===== config.mk =====
export PLATFORM = asap7
export DESIGN_NAME = fir_sample_tx_flat
export DESIGN_NICKNAME = d
export VERILOG_FILES = /design/src/rtl/fir_pkg.sv /design/src/rtl/fir_sample_tx_if.sv /design/src/rtl/sample_fifo.sv /design/src/rtl/fir_sample_tx.sv /design/src/flat_wrapper.sv
export SDC_FILE = /design/constraint.sdc
export NUM_CORES = 1
export LEC_CHECK = 0
export BUFFER_PORTS_ARGS = -buffer_cell BUFx4_ASAP7_75t_R
export CELL_PAD_IN_SITES_DETAIL_PLACEMENT = 0
export CELL_PAD_IN_SITES_GLOBAL_PLACEMENT = 1
export CORE_ASPECT_RATIO = 1.2
export CORE_MARGIN = 3
export CORE_UTILIZATION = 46
export CORNER = BC
export CTS_BUF_LIST = BUFx8_ASAP7_75t_R
export CTS_CLUSTER_DIAMETER = 8
export DETAILED_ROUTE_END_ITERATION = 8
export HOLD_SLACK_MARGIN = 6.0
export PLACE_DENSITY = 0.77
export SYNTH_ARGS = -nofsm -noshare
export SYNTH_HDL_FRONTEND = slang
export SYNTH_SLANG_ARGS = --single-unit

===== constraint.sdc =====
# times in ps, capacitances in fF
create_clock -name ck -period 180 [get_ports ck]
set_input_delay 18 -clock ck [delete_from_list [all_inputs] [get_ports ck]]
set_output_delay 18 -clock ck [all_outputs]
set_load 1 [all_outputs]

===== src/rtl/fir_pkg.sv =====
// Shared types and defaults for the FIR sample path.
package fir_pkg;

  localparam int SAMPLE_W        = 16;
  localparam int CLK_DIV_DEFAULT = 4;

  typedef logic signed [SAMPLE_W-1:0] sample_t;

  typedef enum logic [1:0] {
    IDLE,
    LOAD,
    SHIFT,
    GAP
  } tx_state_t;

endpackage


===== src/rtl/fir_sample_tx_if.sv =====
// Sample-in strobe plus serial DAC link and status, as seen by the transmitter.
interface fir_sample_tx_if #(
  parameter int WIDTH = 16,
  parameter int DEPTH = 4
);

  logic signed [WIDTH-1:0]   in;
  logic                      input_ready;
  logic                      sclk;
  logic                      fsync;
  logic                      sdata;
  logic                      busy;
  logic                      overflow;
  logic [$clog2(DEPTH):0]    level;

  modport master (
    output in, input_ready,
    input  sclk, fsync, sdata, busy, overflow, level
  );

  modport slave (
    input  in, input_ready,
    output sclk, fsync, sdata, busy, overflow, level
  );

endinterface


===== src/rtl/sample_fifo.sv =====
// Small synchronous FIFO; a push while full is accepted only if a pop frees the head slot.
module sample_fifo #(
  parameter int WIDTH = 16,
  parameter int DEPTH = 4
) (
  input  logic                       ck,
  input  logic                       rst,
  input  logic                       push,
  input  logic signed [WIDTH-1:0]    din,
  input  logic                       pop,
  output logic signed [WIDTH-1:0]    dout,
  output logic                       full,
  output logic                       empty,
  output logic [$clog2(DEPTH):0]     level
);

  localparam int PTR_W = (DEPTH > 2) ? $clog2(DEPTH) : 1;
  localparam int LVL_W = $clog2(DEPTH) + 1;

  logic signed [WIDTH-1:0] mem [DEPTH];
  logic [PTR_W-1:0]        wr_ptr;
  logic [PTR_W-1:0]        rd_ptr;
  logic                    wr;
  logic                    rd;

  assign full  = (level == LVL_W'(DEPTH));
  assign empty = (level == '0);
  assign wr    = push && (!full || pop);
  assign rd    = pop && !empty;
  assign dout  = mem[rd_ptr];

  // Storage write; contents need no reset since level gates every read.
  always_ff @(posedge ck) begin
    if (wr) mem[wr_ptr] <= din;
  end

  // Pointer and occupancy bookkeeping; pointers wrap naturally at DEPTH.
  always_ff @(posedge ck) begin
    if (rst) begin
      wr_ptr <= '0;
      rd_ptr <= '0;
      level  <= '0;
    end else begin
      if (wr) wr_ptr <= wr_ptr + PTR_W'(1);
      if (rd) rd_ptr <= rd_ptr + PTR_W'(1);
      case ({wr, rd})
        2'b10:   level <= level + LVL_W'(1);
        2'b01:   level <= level - LVL_W'(1);
        default: level <= level;
      endcase
    end
  end

endmodule


===== src/rtl/fir_sample_tx.sv =====
// Serial sample transmitter: FIFO-buffered 16-bit samples sent MSB-first on sclk/fsync/sdata.
module fir_sample_tx
  import fir_pkg::*;
#(
  parameter int WIDTH   = 16,
  parameter int DEPTH   = 4,
  parameter int CLK_DIV = CLK_DIV_DEFAULT
) (
  input  logic           ck,
  input  logic           rst,
  fir_sample_tx_if.slave bus
);

  localparam int DIV_W = (2 * CLK_DIV > 2) ? $clog2(2 * CLK_DIV) : 1;
  localparam int CNT_W = $clog2(WIDTH);
  localparam int LVL_W = $clog2(DEPTH) + 1;

  localparam logic [DIV_W-1:0] DIV_LAST = DIV_W'(2 * CLK_DIV - 1);
  localparam logic [DIV_W-1:0] DIV_HALF = DIV_W'(CLK_DIV);
  localparam logic [CNT_W-1:0] CNT_TOP  = CNT_W'(WIDTH - 1);

  tx_state_t               state, state_n;
  logic [DIV_W-1:0]        div, div_n;
  logic [CNT_W-1:0]        cnt, cnt_n;
  logic signed [WIDTH-1:0] shreg, shreg_n;
  logic                    pop;
  logic                    sclk_n, fsync_n, sdata_n;
  logic                    sclk_q, fsync_q, sdata_q;
  logic                    ovf_q;

  logic signed [WIDTH-1:0] head;
  logic                    full;
  logic                    empty;
  logic [LVL_W-1:0]        fifo_level;

  sample_fifo #(
    .WIDTH (WIDTH),
    .DEPTH (DEPTH)
  ) u_fifo (
    .ck    (ck),
    .rst   (rst),
    .push  (bus.input_ready),
    .din   (bus.in),
    .pop   (pop),
    .dout  (head),
    .full  (full),
    .empty (empty),
    .level (fifo_level)
  );

  // Next-state logic; serial outputs are derived from next-state values so they can be registered.
  always_comb begin
    state_n = state;
    div_n   = div;
    cnt_n   = cnt;
    shreg_n = shreg;
    pop     = 1'b0;
    case (state)
      IDLE: begin
        if (!empty) state_n = LOAD;
      end
      LOAD: begin
        pop     = 1'b1;
        shreg_n = head;
        cnt_n   = CNT_TOP;
        div_n   = '0;
        state_n = SHIFT;
      end
      SHIFT: begin
        if (div == DIV_LAST) begin
          div_n = '0;
          if (cnt == '0) begin
            state_n = GAP;
          end else begin
            cnt_n   = cnt - CNT_W'(1);
            shreg_n = shreg << 1;
          end
        end else begin
          div_n = div + DIV_W'(1);
        end
      end
      GAP: begin
        if (div == DIV_LAST) begin
          div_n   = '0;
          state_n = empty ? IDLE : LOAD;
        end else begin
          div_n = div + DIV_W'(1);
        end
      end
      default: state_n = IDLE;
    endcase
    sclk_n  = (state_n == SHIFT) && (div_n >= DIV_HALF);
    fsync_n = (state_n == SHIFT) && (cnt_n == CNT_TOP);
    sdata_n = (state_n == SHIFT) && shreg_n[WIDTH-1];
  end

  // Control state, counters, registered serial outputs and sticky overflow.
  always_ff @(posedge ck) begin
    if (rst) begin
      state   <= IDLE;
      div     <= '0;
      cnt     <= '0;
      sclk_q  <= 1'b0;
      fsync_q <= 1'b0;
      sdata_q <= 1'b0;
      ovf_q   <= 1'b0;
    end else begin
      state   <= state_n;
      div     <= div_n;
      cnt     <= cnt_n;
      sclk_q  <= sclk_n;
      fsync_q <= fsync_n;
      sdata_q <= sdata_n;
      ovf_q   <= ovf_q | (bus.input_ready & full & ~pop);
    end
  end

  // Shift register is pure data; outputs are masked by state so it needs no reset.
  always_ff @(posedge ck) begin
    shreg <= shreg_n;
  end

  assign bus.sclk     = sclk_q;
  assign bus.fsync    = fsync_q;
  assign bus.sdata    = sdata_q;
  assign bus.overflow = ovf_q;
  assign bus.level    = fifo_level;
  assign bus.busy     = (state != IDLE) || !empty;

endmodule


===== src/flat_wrapper.sv =====
// flat-port wrapper written by rule: the top's interface ports become plain ports
module fir_sample_tx_flat import fir_pkg::*;
#(
  parameter int WIDTH   = 16,
  parameter int DEPTH   = 4,
  parameter int CLK_DIV = CLK_DIV_DEFAULT
)
  (ck, rst, bus_in, bus_input_ready, bus_sclk, bus_fsync, bus_sdata, bus_busy, bus_overflow, bus_level);
  fir_sample_tx_if #(.WIDTH(WIDTH), .DEPTH(DEPTH)) bus_i ();
  input  logic ck;
  input  logic rst;
  input wire logic [$bits(bus_i.in)-1:0] bus_in;
  input wire logic [$bits(bus_i.input_ready)-1:0] bus_input_ready;
  output wire logic [$bits(bus_i.sclk)-1:0] bus_sclk;
  output wire logic [$bits(bus_i.fsync)-1:0] bus_fsync;
  output wire logic [$bits(bus_i.sdata)-1:0] bus_sdata;
  output wire logic [$bits(bus_i.busy)-1:0] bus_busy;
  output wire logic [$bits(bus_i.overflow)-1:0] bus_overflow;
  output wire logic [$bits(bus_i.level)-1:0] bus_level;
  assign bus_i.in = bus_in;
  assign bus_i.input_ready = bus_input_ready;
  assign bus_sclk = bus_i.sclk;
  assign bus_fsync = bus_i.fsync;
  assign bus_sdata = bus_i.sdata;
  assign bus_busy = bus_i.busy;
  assign bus_overflow = bus_i.overflow;
  assign bus_level = bus_i.level;
  fir_sample_tx #(.WIDTH(WIDTH), .DEPTH(DEPTH), .CLK_DIV(CLK_DIV)) u_core (.ck(ck), .rst(rst), .bus(bus_i));
endmodule

==> summary.md, run 1 <==
| Metric | Value |
|---|---|
| Outcome | finished with violations |
| Violated checks | negative setup slack |
| Post-Route Setup TNS | -0.982 ps |
| Largest net degree at the start of global routing | 35 |
| Sw Ratio | 27.8% |
| Final min period | 181 ps |
| YS warnings | 1 |
| Detailed-route wire length per cell | 2.18 µm |
| Gr busiest metal | M2 |
| RSZ-0062 raised after global routing | true |
| Residual overflow from global routing | 0 |
| M3 GRT Util | 11.0% |
| Area delta synth->final | 12.4% |
| Peak VDD IR | 7.02 mV |
| Vias in the first global route | 4812 |
| Routed wl M3 | 789 µm |
| R2R Path End | u_core.u_fifo.mem[2][12] |
| Worst Path Buf+Inv | 3 |
| Fin. Hold Viols | 0 |
| Diode count | 0 |
| M4 wire len | 118 µm |
| Power Density | 31900 nW/µm² |
| R2R setup slack | -1 ps |
| CTS buffer count | 9 |
| Worst-Margin Slew | 58.8 ps |
| Final GP Congestion | 0.592 |
| Final #Nets | 638 |
| Vert. Die Dim | 19.9 µm |
| Avg Cell Area, Syn | 0.127 µm² |
| Max Slew Vio Count | 0 |
| Clock Sinks | 102 |
| DRT M2 WL | 610 µm |
| Die W | 17.6 µm |
| Sequential power share | 50.9% |
| Hold Path Depth | 4 |
| Arr. time, crit path | 221 ps |
| Mapped Cells | 580 |
| Final core utilization | 53.3% |
| Final worst slack | -0.982 ps |
| Critical Path RT | 220 ps |
| Min-delay src | rst |
| Routed wire length | 1580 µm |
| Total Routing Usage GR | 5.39% |
| GR Util M2 | 11.7% |
| Syn_nets | 599 |
| Leak Pwr | 52.4 nW |
| Relative slew margins | 81.6% |
| First-pass GRT wire length | 2420 µm |
| H-Tree Depth | 3 |
| Main synth FF type | DFFHQNx1 |
| Fmax | 5530 MHz |
| Final antenna-violating net count | 0 |
| Drt pass-1 iters | 4 |
| Crit Path Category | flip-flop to flip-flop |
| CTS Root Cell | BUFx8 |
| Worst setup EP type | flip-flop |
| Row cnt | 50 |
| Distinct cells, synth | 33 |
| Final setup viols | 1 |
| Async set-reset flop share out of synthesis | 0% |
| Gate power share | 27.4% |
| Tcrit/Tclk final | 101% |
| Die footprint | 349 µm² |
| R2R cell count | 6 |
| Latest clock arrival within the worst-skew pair | 43 ps |
| Worst path cell trace | BUFx3 > INVx4 > AOI211x1 > BUFx5 > OR5x1 > OA21x2 |
| Register bit total from synthesis | 102 |
| CP max FO | 18 |
| Pint | 0.00191 W |
| Hold Path Sink | u_core.div[2] |
| Share of layout cells above drive strength 1 | 36.9% |
| Core footprint | 155 µm² |
| Synth Cell Area | 73.7 µm² |
| M4 Use GR | 1.37% |
| Worst setup SP type | flip-flop |
| Starting density of the core | 47.4% |
| Post-Place Setup Slack | 7.73 ps |
| HPWL Detailed | 1080 µm |
| Net switching power | 0.000733 W |
| FF-to-FF Start | u_core.state[0] |
| Maxcap violations | 0 |
| DRC errors left | 0 |
| Reg clk slew, reported paths | 15 ps |
| Max Root-Sink Buffers | 2 |
| I/O Buffers | 26 |
| Clock Skews | 3.56 ps |
| CTS tree | built |
| CP delay by family, top | buffers and inverters |
| Via-per-instance ratio | 7.58 |
| DR iter-0 viols | 150 |
| Io pins | 27 |
| Via count | 5488 |
| Clock share of power | 21.7% |
| Sequential cell area fraction in the yosys report | 40.4% |
| CP max stage cell | DFFHQNx1 |
| Hold WC Path Type | input pin to flip-flop |
| Slowest Stage Delay on Critical Path | 42 ps |
[worst max path at each step]
stage | start | to | slack, ps | cells past startpoint
floorplan | u_core.state[0] | u_core.u_fifo.mem[3][11] | 0.1 | 6
CTS | u_core.state[1] | bus_busy | 0.04 | 4
detailed placement | u_core.state[0] | u_core.u_fifo.mem[3][7] | 8 | 4
finish | u_core.state[0] | u_core.u_fifo.mem[2][12] | -1 | 6
global route | u_core.state[0] | u_core.u_fifo.mem[2][12] | -5 | 6
global placement | u_core.state[0] | u_core.u_fifo.mem[0][6] | 9 | 4
[cells in the final DEF (no fill, tap or decap), drive strengths merged]
cell type  synthesis  layout
OA31               2       2
BUF               56      94
XOR2               2       2
OR3                9       9
NAND2             39      39
AO211              3       3
OA211             35      35
AND5              35      35
AO221             15      15
NOR3               2       2
OR2                2       2
DFFHQN           102     102
AO32               1       1
OR4                7       7
OA21              54      54
NOR2               5       5
INV               97     103
AND2              11      11
AOI21              5       5
AO21              40      40
OAI22              1       1
AOI211             1       1
XNOR2              1       1
OAI21              3       3
AND3              13      13
AO31               1       1
AND4               6       6
OR5               32      32
[power by group through the flow]
stage               clock, W  sequential (W)  combinational [W]
floorplan                  0         0.00137           0.000597
global placement           0         0.00137           0.000695
detailed placement         0         0.00138           0.000701
CTS                 0.000578         0.00135           0.000713
global route        0.000602         0.00136           0.000755
finish              0.000573         0.00134           0.000722
[kinds of logic after synthesis]
| kind of cell | Yosys count | share of synthesized area, % |
|---|---|---|
| AO/OA/AOI/OAI | 161 | 24.7 |
| flip-flops | 102 | 40.4 |
| XOR/XNOR | 3 | 0.653 |
| AND/OR/NAND/NOR | 161 | 22.3 |
| buffers and inverters | 153 | 12.0 |
[area by class of cell]
type | instances | area (µm²)
Sequential cell | 102 | 29.8
Inverter | 97 | 4.29
Tap cell | 100 | 2.92
Clock buffer | 10 | 1.75
Clock inverter | 6 | 0.437
Fill cell | 848 | 72.5
Multi-Input combinational cell | 325 | 35.1
Timing Repair Buffer | 84 | 8.49
[registers in the layout (all words and copies together), names as in the netlist, named ones only]
name	flops
u_core.u_fifo.rd_ptr	2
u_core.bus.overflow	1
u_core.div	3
u_core.bus.sdata	1
u_core.u_fifo.mem	64
u_core.shreg	16
u_core.bus.sclk	1
u_core.cnt	4
u_core.u_fifo.level	3
u_core.bus.fsync	1
u_core.state	2
u_core.u_fifo.wr_ptr	2
[worst register-to-register path, stage delays in order (launching register included)]
cell      delay (ps)
DFFHQNx1          42
BUFx3             19
INVx4              8
AOI211x1          23
BUFx5             31
OR5x1             42
OA21x2            14
[synth_stat cells, types with 5 or more instances]
library cell / instances / area share [%]
AND5x1: 35 / 5.5
INVx1: 96 / 5.7
OR3x1: 9 / 1.1
OA21x2: 54 / 7.5
OA211x2: 35 / 5.5
AND4x1: 6 / 0.83
DFFHQNx1: 102 / 40
AO21x2: 12 / 1.7
NAND2x1: 39 / 4.6
OR4x1: 5 / 0.69
NOR2x1: 5 / 0.59
BUFx6f: 6 / 1.2
OR5x1: 32 / 5.1
AOI21x1: 5 / 0.79
AND3x1: 13 / 1.5
AND2x2: 11 / 1.3
AO21x1: 28 / 3.3
AO221x1: 15 / 3.0
BUFx2: 47 / 4.7
[metrics by stage]
step                cells  hold WS (ps)  power [W]  area [µm²]
detailed placement    696          31.2    0.00208        79.3
global route          724          7.69    0.00271        82.8
global placement      696          31.2    0.00207        79.3
CTS                   719          7.30    0.00264        82.1
finish                724          9.22    0.00264        82.8
floorplan             580          13.3    0.00196        73.7
[what timing repair did]
| action | CTS | global route |
|---|---|---|
| hold buffers | 2 | 0 |
| setup buffers | 5 | 5 |
| hold endpoints to repair | 2 | 0 |
| gates resized for setup | 2 | 3 |
| setup endpoints to repair | 1 | 38 |
[per-layer routing]
layer | vias up | part of all wire [%]
M7 | - | 0
M6 | 0 | 0
M5 | 0 | 3.9
M4 | 49 | 7.5
M3 | 290 | 50
M2 | 2994 | 39
M1 | 2155 | -
Note: power is estimated with default switching activity, not from simulation.
==> inputs of run 2 (changes only) <==
--- a/config.mk
+++ b/config.mk
@@ -5,18 +5,18 @@
 export SDC_FILE = /design/constraint.sdc
 export NUM_CORES = 1
 export LEC_CHECK = 0
+export ABC_AREA = 1
 export BUFFER_PORTS_ARGS = -buffer_cell BUFx4_ASAP7_75t_R
 export CELL_PAD_IN_SITES_DETAIL_PLACEMENT = 0
 export CELL_PAD_IN_SITES_GLOBAL_PLACEMENT = 1
 export CORE_ASPECT_RATIO = 1.2
 export CORE_MARGIN = 3
-export CORE_UTILIZATION = 46
+export CORE_UTILIZATION = 44
 export CORNER = BC
-export CTS_BUF_LIST = BUFx8_ASAP7_75t_R
 export CTS_CLUSTER_DIAMETER = 8
 export DETAILED_ROUTE_END_ITERATION = 8
 export HOLD_SLACK_MARGIN = 6.0
-export PLACE_DENSITY = 0.77
+export PLACE_DENSITY = 0.74
 export SYNTH_ARGS = -nofsm -noshare
 export SYNTH_HDL_FRONTEND = slang
 export SYNTH_SLANG_ARGS = --single-unit
==> run 2 against run 1 <==
  * The run still ends with negative setup slack unresolved
  * Sequential power is 16% higher
  * Hold slack better by 1.7 ps
  * Die area is 1.5% lower
  * Combinational power is 110% higher
  * Global-route usage is 0.61 points lower
  * Count of clock-buffer cells in the layout is 2 higher
  * Sequential cell count stayed put
  * Cell count is 1.8% higher
  * Critical path type unchanged
==> summary.md, run 2 <==
| Metric | Value |
|---|---|
| Outcome | finished with violations (unchanged) |
| Violated checks | negative setup slack (unchanged) |
| DRC errors left | 0 (unchanged) |
| Crit Path Category | flip-flop to flip-flop (unchanged) |
| Max reg flops | 64 (unchanged) |
| CP startpoint | u_core.u_fifo.level[0] (was u_core.state[0]) |
| Yosys top cell by area | DFFHQNx1 (unchanged) |
| Sequential power share | 42.2% (was 50.9%) |
| Async set-reset flop share out of synthesis | 0% (unchanged) |
| Core footprint | 151 µm² (was 155 µm²) |
| Worst path cell trace | NAND2x2 > BUFx6f > NOR2x2 > AOI21x1 > BUFx6f > AND3x4 > BUFx6f > NOR2x1 > AO21x1 (was BUFx3 > INVx4 > AOI211x1 > BUFx5 > OR5x1 > OA21x2) |
| DR iter-0 viols | 102 (was 150) |
| Clock Sinks | 102 (unchanged) |
| Final worst slack | -15.5 ps (was -0.982 ps) |
| GR Util M2 | 9.44% (was 11.7%) |
| Net switching power | 0.00128 W (was 0.000733 W) |
| Peak VDD IR | 8.88 mV (was 7.02 mV) |
| Post-route cell area | 86.2 µm² (was 82.8 µm²) |
| CTS tree | built (unchanged) |
| CP max stage cell | DFFHQNx2 (was DFFHQNx1) |
| Via count | 4521 (was 5488) |
| Die W | 17.4 µm (was 17.6 µm) |
| Area share of the largest cell type after synthesis | 43.2% (was 40.4%) |
| Row cnt | 49 (was 50) |
| Worst-Margin Slew | 70.5 ps (was 58.8 ps) |
| Final #Nets | 653 (was 638) |
| Fin. Hold Viols | 0 (unchanged) |
| Distinct cells, synth | 28 (was 33) |
| CTS Root Cell | BUFx4 (was BUFx8) |
| Leak Pwr | 55.4 nW (was 52.4 nW) |
| Detailed-route wire length per cell | 1.77 µm (was 2.18 µm) |
| Share of layout cells above drive strength 1 | 41.3% (was 36.9%) |
| Avg Cell Area, Syn | 0.131 µm² (was 0.127 µm²) |
| Drt pass-1 iters | 4 (unchanged) |
| Vias in the first global route | 4589 (was 4812) |
| Slowest Stage Delay on Critical Path | 49 ps (was 42 ps) |
| M3 GRT Util | 10.4% (was 11.0%) |
| Hold WS | 10.9 ps (was 9.22 ps) |
| Area delta synth->final | 25.2% (was 12.4%) |
| Worst setup EP type | flip-flop (unchanged) |
| Reg clk slew, reported paths | 23 ps (was 15 ps) |
| Count leader, synth | AO21x1 (was DFFHQNx1) |
| Final min period | 195 ps (was 181 ps) |
| Worst setup SP type | flip-flop (unchanged) |
| Maxcap violations | 0 (unchanged) |
| Sw Ratio | 34.8% (was 27.8%) |
| I/O Buffers | 26 (unchanged) |
| Largest net degree at the start of global routing | 33 (was 35) |
| Final antenna-violating net count | 0 (unchanged) |
| Residual overflow from global routing | 0 (unchanged) |
| R2R cell count | 9 (was 6) |
| H-Tree Depth | 3 (unchanged) |
| Top cells by area, synth | DFFHQNx1 (43%), AO21x1 (13%), NOR2x1 (11%) (was DFFHQNx1 (40%), OA21x2 (7.5%), INVx1 (5.7%)) |
| Final setup viols | 66 (was 1) |
| Diode count | 0 (unchanged) |
| First-pass GRT wire length | 2150 µm (was 2420 µm) |
| Die footprint | 343 µm² (was 349 µm²) |
| Register bit total from synthesis | 102 (unchanged) |
| Biggest regs | u_core.u_fifo.mem x64, u_core.shreg x16, u_core.cnt x4 (unchanged) |
| CP max FO | 6 (was 18) |
| Commonest non-fill, non-tap cell in the layout | AO21x1 (was DFFHQNx1) |
| Clock Skews | 4.04 ps (was 3.56 ps) |
| Starting density of the core | 45.7% (was 47.4%) |
| Synth Cell Area | 68.9 µm² (was 73.7 µm²) |
| Max Slew Vio Count | 0 (unchanged) |
| Gr busiest metal | M3 (was M2) |
| Total Routing Usage GR | 4.78% (was 5.39%) |
| Final GP Congestion | 0.521 (was 0.592) |
| Fmax | 5120 MHz (was 5530 MHz) |
| Most frequent CP cell | BUFx6f |
| Io pins | 27 (unchanged) |
| Max Root-Sink Buffers | 2 (unchanged) |
| M4 Use GR | 1.37% (about the same) |
| CTS buffer count | 9 (unchanged) |
| Routed wire length | 1310 µm (was 1580 µm) |
| R2R Path End | u_core.u_fifo.mem[0][0] (was u_core.u_fifo.mem[2][12]) |
| Tcrit/Tclk final | 109% (was 101%) |
| Hold WC Path Type | input pin to flip-flop (unchanged) |
| Clock share of power | 16.2% (was 21.7%) |
| Dpl cell area | 77.4 µm² (was 79.3 µm²) |
| Syn_nets | 546 (was 599) |
| FF-to-FF Start | u_core.u_fifo.level[0] (was u_core.state[0]) |
| Post-synth top cells | AO21x1 (103), DFFHQNx1 (102), NOR2x1 (87) (was DFFHQNx1 (102), INVx1 (96), OA21x2 (54)) |
| HPWL Detailed | 909 µm (was 1080 µm) |
| YS warnings | 1 (unchanged) |
| Critical Path RT | 229 ps (was 220 ps) |
| Mapped Cells | 527 (was 580) |
| Commonest cells after routing, fill and taps aside | AO21x1 (103), DFFHQNx1 (98), NOR2x1 (51) (was DFFHQNx1 (100), INVx1 (96), OA21x2 (54)) |
| Gate power share | 41.6% (was 27.4%) |
| RSZ-0062 raised after global routing | true (unchanged) |
| Main synth FF type | DFFHQNx1 (unchanged) |
| Via-per-instance ratio | 6.13 (was 7.58) |
| Power Density | 42700 nW/µm² (was 31900 nW/µm²) |
| R2R setup slack | -15 ps (was -1 ps) |
| Arr. time, crit path | 245 ps (was 221 ps) |
| Pint | 0.00240 W (was 0.00191 W) |
| Vert. Die Dim | 19.7 µm (was 19.9 µm) |
| Latest clock arrival within the worst-skew pair | 51 ps (was 43 ps) |
| Relative slew margins | 78.0% (was 81.6%) |
| Sequential cell area fraction in the yosys report | 43.2% (was 40.4%) |
| Crit path to | u_core.u_fifo.mem[0][0] (was u_core.u_fifo.mem[2][12]) |
| Top reg by flops | u_core.u_fifo.mem (unchanged) |
-- run 2: logic make-up after synthesis --
group           synth area share (%)
simple gates                    22.5
flops                           43.2
compound gates                  27.4
xor+xnor                       0.233
buf+inv                         6.77
-- run 2: how the worst min path moves through the flow --
stage,cells past startpoint,endpoint,slack (ps),from
global placement,2,u_core.u_fifo.level[1],37,rst
floorplan,1,u_core.u_fifo.mem[1][0],21,bus_in[0]
CTS,4,u_core.u_fifo.mem[3][13],9,bus_in[13]
detailed placement,2,u_core.u_fifo.level[1],37,rst
finish,4,u_core.u_fifo.mem[3][13],11,bus_in[13]
global route,4,u_core.u_fifo.mem[1][0],9,bus_in[0]
-- run 2: power groups by stage --
stage	Combinational, W	Clock, W	Sequential [W]
2_1_floorplan	0.00117	0	0.00155
3_3_place_gp	0.00142	0	0.00156
3_5_place_dp	0.00143	0	0.00156
4_1_cts	0.00149	0.000602	0.00152
5_1_grt	0.00161	0.000626	0.00157
6_report	0.00153	0.000595	0.00155
-- run 2: per-layer routing --
layer  up-vias  wire length (µm)
M7           -                 0
M6           0                 0
M5           0                44
M4          32                65
M3         115               696
M2        2438               498
M1        1936                 -
-- run 2: metrics by stage --
stage	TNS, ps	cells	power (W)	utilization [%]	worst slack [ps]
3_3_place_gp	-260	672	0.00298	51.3	-6.73
6_report	-739	737	0.00368	57.2	-15.5
2_1_floorplan	-363	527	0.00272	-	-9.85
4_1_cts	-651	735	0.00361	55.6	-14.8
5_1_grt	-1115	737	0.00380	57.2	-20.5
3_5_place_dp	-345	672	0.00299	51.3	-8.94
-- run 2: final cells by class --
class	count	area (µm²)
Clock buffer	12	1.82
Clock inverter	4	0.394
Fill cell	817	64.5
Inverter	45	2.07
Multi-Input combinational cell	352	37.0
Sequential cell	102	29.8
Tap cell	98	2.86
Timing Repair Buffer	124	12.3
-- run 2: critical path, delay by kind of cell, from the launching register on --
kind,cells,cell delay (ps)
buffers and inverters,3,51
and+or+nand+nor,4,56
DFF,1,49
AOI/OAI and AO/OA,2,35
-- run 2: timing repair --
action                     CTS  global route
resized for setup           20            40
setup endpoints to repair   57            68
cloned                       6             1
hold buffers                36             0
setup buffers                5             1
hold endpoints to repair    73             0
pin swaps                    3             2
==> inputs of run 3 (changes only) <==
--- a/config.mk
+++ b/config.mk
@@ -6,7 +6,7 @@
 export NUM_CORES = 1
 export LEC_CHECK = 0
 export ABC_AREA = 1
-export BUFFER_PORTS_ARGS = -buffer_cell BUFx4_ASAP7_75t_R
+export BUFFER_PORTS_ARGS = -buffer_cell BUFx2_ASAP7_75t_R
 export CELL_PAD_IN_SITES_DETAIL_PLACEMENT = 0
 export CELL_PAD_IN_SITES_GLOBAL_PLACEMENT = 1
 export CORE_ASPECT_RATIO = 1.2
==> run 3 against run 2 <==
  * The flow still finishes with violations (negative setup slack)
  * Clock skew down 1.3 ps
  * Worst setup slack better by 10 ps
  * Sequential share of layout area grew 1.2 points
  * Power down 5.6%
  * Via count grew 0.42%
  * Critical path depth shrank 1
  * Die area stayed put
  * Cell count up 0.68%
  * Core utilization shrank 2.0 points
  * Design area fell by 3.4%
  * Critical endpoint is now u_core.u_fifo.mem[2][0]
  * Largest cell class unchanged
==> summary.md, run 3 (same netlist as run 2, synthesis figures left out) <==
| Metric | Value |
|---|---|
| Vias in the first global route | 4372 (was 4589) |
| Final worst slack | -5.00 ps (was -15.5 ps) |
| DR top layer | M5 (unchanged) |
| DR iter-0 viols | 83 (was 102) |
| Detailed-route wire length per cell | 1.72 µm (was 1.77 µm) |
| Share of layout cells above drive strength 1 | 38.2% (was 41.3%) |
| CP max FO | 6 (unchanged) |
| R2R setup slack | -5 ps (was -15 ps) |
| Outcome | finished with violations (unchanged) |
| PnR Total Power | 0.00347 W (was 0.00368 W) |
| Leak Pwr | 52.0 nW (was 55.4 nW) |
| Arr. time, crit path | 233 ps (was 245 ps) |
| Via count | 4540 (was 4521) |
| Commonest cells after routing, fill and taps aside | AO21x1 (103), DFFHQNx1 (98), NOR2x1 (75) (was AO21x1 (103), DFFHQNx1 (98), NOR2x1 (51)) |
| Area delta synth->final | 20.8% (was 25.2%) |
| Final #Nets | 660 (was 653) |
| Commonest non-fill, non-tap cell in the layout | AO21x1 (unchanged) |
| DRC errors left | 0 (unchanged) |
| Flip-flop and latch area | 29.8 µm² (unchanged) |
| Die footprint | 343 µm² (unchanged) |
| Post-route cell area | 83.3 µm² (was 86.2 µm²) |
| RSZ-0062 raised after global routing | true (unchanged) |
| Core footprint | 151 µm² (unchanged) |
| Reg clk slew, reported paths | 20 ps (was 23 ps) |
| Crit Path Category | flip-flop to flip-flop (unchanged) |
| Relative slew margins | 77.6% (was 78.0%) |
| Clock Skews | 2.74 ps (was 4.04 ps) |
| Hold WS | 8.69 ps (was 10.9 ps) |
| Fin. Hold Viols | 0 (unchanged) |
| Area of the multi-input gates | 35.6 µm² (was 37.0 µm²) |
| Diode count | 0 (unchanged) |
| Via-per-instance ratio | 6.12 (was 6.13) |
| First-pass GRT wire length | 2020 µm (was 2150 µm) |
| Hold Path Depth | 4 (unchanged) |
| Maxcap violations | 0 (unchanged) |
| CTS Root Cell | BUFx4 (unchanged) |
| Max Root-Sink Buffers | 2 (unchanged) |
| Die W | 17.4 µm (unchanged) |
| Worst setup EP type | flip-flop (unchanged) |
| Total Routing Usage GR | 4.55% (was 4.78%) |
| Routed wl M3 | 679 µm (was 696 µm) |
| CTS tree | built (unchanged) |
| Top reg by flops | u_core.u_fifo.mem (unchanged) |
| Max reg flops | 64 (unchanged) |
| Residual overflow from global routing | 0 (unchanged) |
| Final min period | 185 ps (was 195 ps) |
| Max Slew Vio Count | 0 (unchanged) |
| Peak VDD IR | 10.4 mV (was 8.88 mV) |
| Final GP Congestion | 0.516 (was 0.521) |
| Io pins | 27 (unchanged) |
| M4 wire len | 72 µm (was 65 µm) |
| Routed wire length | 1280 µm (was 1310 µm) |
| H-Tree Depth | 3 (unchanged) |
| Row cnt | 49 (unchanged) |
| Tcrit/Tclk final | 103% (was 109%) |
| R2R cell count | 8 (was 9) |
| Clock Sinks | 102 (unchanged) |
| Largest net degree at the start of global routing | 33 (unchanged) |
| Biggest regs | u_core.u_fifo.mem x64, u_core.shreg x16, u_core.cnt x4 (unchanged) |
| Vert. Die Dim | 19.7 µm (unchanged) |
| Hold WC Path Type | input pin to flip-flop (unchanged) |
| Power Density | 41700 nW/µm² (was 42700 nW/µm²) |
| Starting density of the core | 45.7% (unchanged) |
| Violated checks | negative setup slack (unchanged) |
| Critical Path RT | 228 ps (was 229 ps) |
| Fmax | 5410 MHz (was 5120 MHz) |
| Dpl cell area | 76.2 µm² (was 77.4 µm²) |
| Worst-Margin Slew | 71.5 ps (was 70.5 ps) |
| DRT M2 WL | 482 µm (was 498 µm) |
| Final setup viols | 28 (was 66) |
| Fill cell count | 814 (was 817) |
| I/O Buffers | 26 (unchanged) |
| Worst setup SP type | flip-flop (unchanged) |
| HPWL Detailed | 914 µm (was 909 µm) |
| CTS buffer count | 9 (unchanged) |
| Drt pass-1 iters | 4 (unchanged) |
| Latest clock arrival within the worst-skew pair | 49 ps (was 51 ps) |
| Final core utilization | 55.2% (was 57.2%) |
| Final antenna-violating net count | 0 (unchanged) |
## run 3: worst max-delay path, stage by stage, from the launching register on
cell and delay [ps]:
DFFHQNx2 48, NAND2x2 17, NOR2x2 10, AOI21x1 16, BUFx3 21, AND3x4 27
BUFx6f 18, NOR2x1 8, AO21x1 17
## run 3: path summary, 6_finish.rpt
kind | from | end
setup / recovery | u_core.u_fifo.level[0] | u_core.u_fifo.mem[2][0]
setup reg to reg | u_core.u_fifo.level[0] | u_core.u_fifo.mem[2][0]
hold reg to reg | u_core.shreg[1] | u_core.shreg[2]
hold / removal | bus_in[13] | u_core.u_fifo.mem[3][13]
## run 3: area by class of cell
| cell class | instances | area share (%) |
|---|---|---|
| clock buffers | 13 | 1.70 |
| inverters | 45 | 2.50 |
| repair buffers | 131 | 13.7 |
| multi-input cells | 352 | 42.8 |
| flip-flops and latches | 102 | 35.8 |
| well taps | 98 | 3.43 |
| clock inverters | 1 | 0.0876 |
## run 3: through the flow
step                worst slack, ps  TNS [ps]  std cells
floorplan                     -9.85      -363        527
global placement              -1.70     -23.1        669
detailed placement            -5.16     -81.5        669
CTS                           -4.68     -7.09        726
global route                  -9.23      -349        742
finish                        -5.00     -68.5        742
## run 3: per-layer routing
layer	vias to the layer above	track usage [%]
M1	1948	-
M2	2437	8.74
M3	127	9.95
M4	28	1.42
M5	0	1.82
M6	0	0
M7	-	0
## run 3: what timing repair did
| item | 4_1_cts | 5_1_grt |
|---|---|---|
| setup endpoints to repair | 26 | 54 |
| resized for setup | 2 | 23 |
| hold endpoints to repair | 74 | 10 |
| gates cloned | 0 | 5 |
| setup buffers | 4 | 5 |
| pin swaps | 4 | 7 |
| hold buffers | 39 | 6 |
## run 3: power by group
| part | switching [W] | total, W | internal, W |
|---|---|---|---|
| Clock | 0.000271 | 0.000458 | 0.000188 |
| Combinational | 0.000753 | 0.00148 | 0.000729 |
| Sequential | 0.000191 | 0.00153 | 0.00134 |
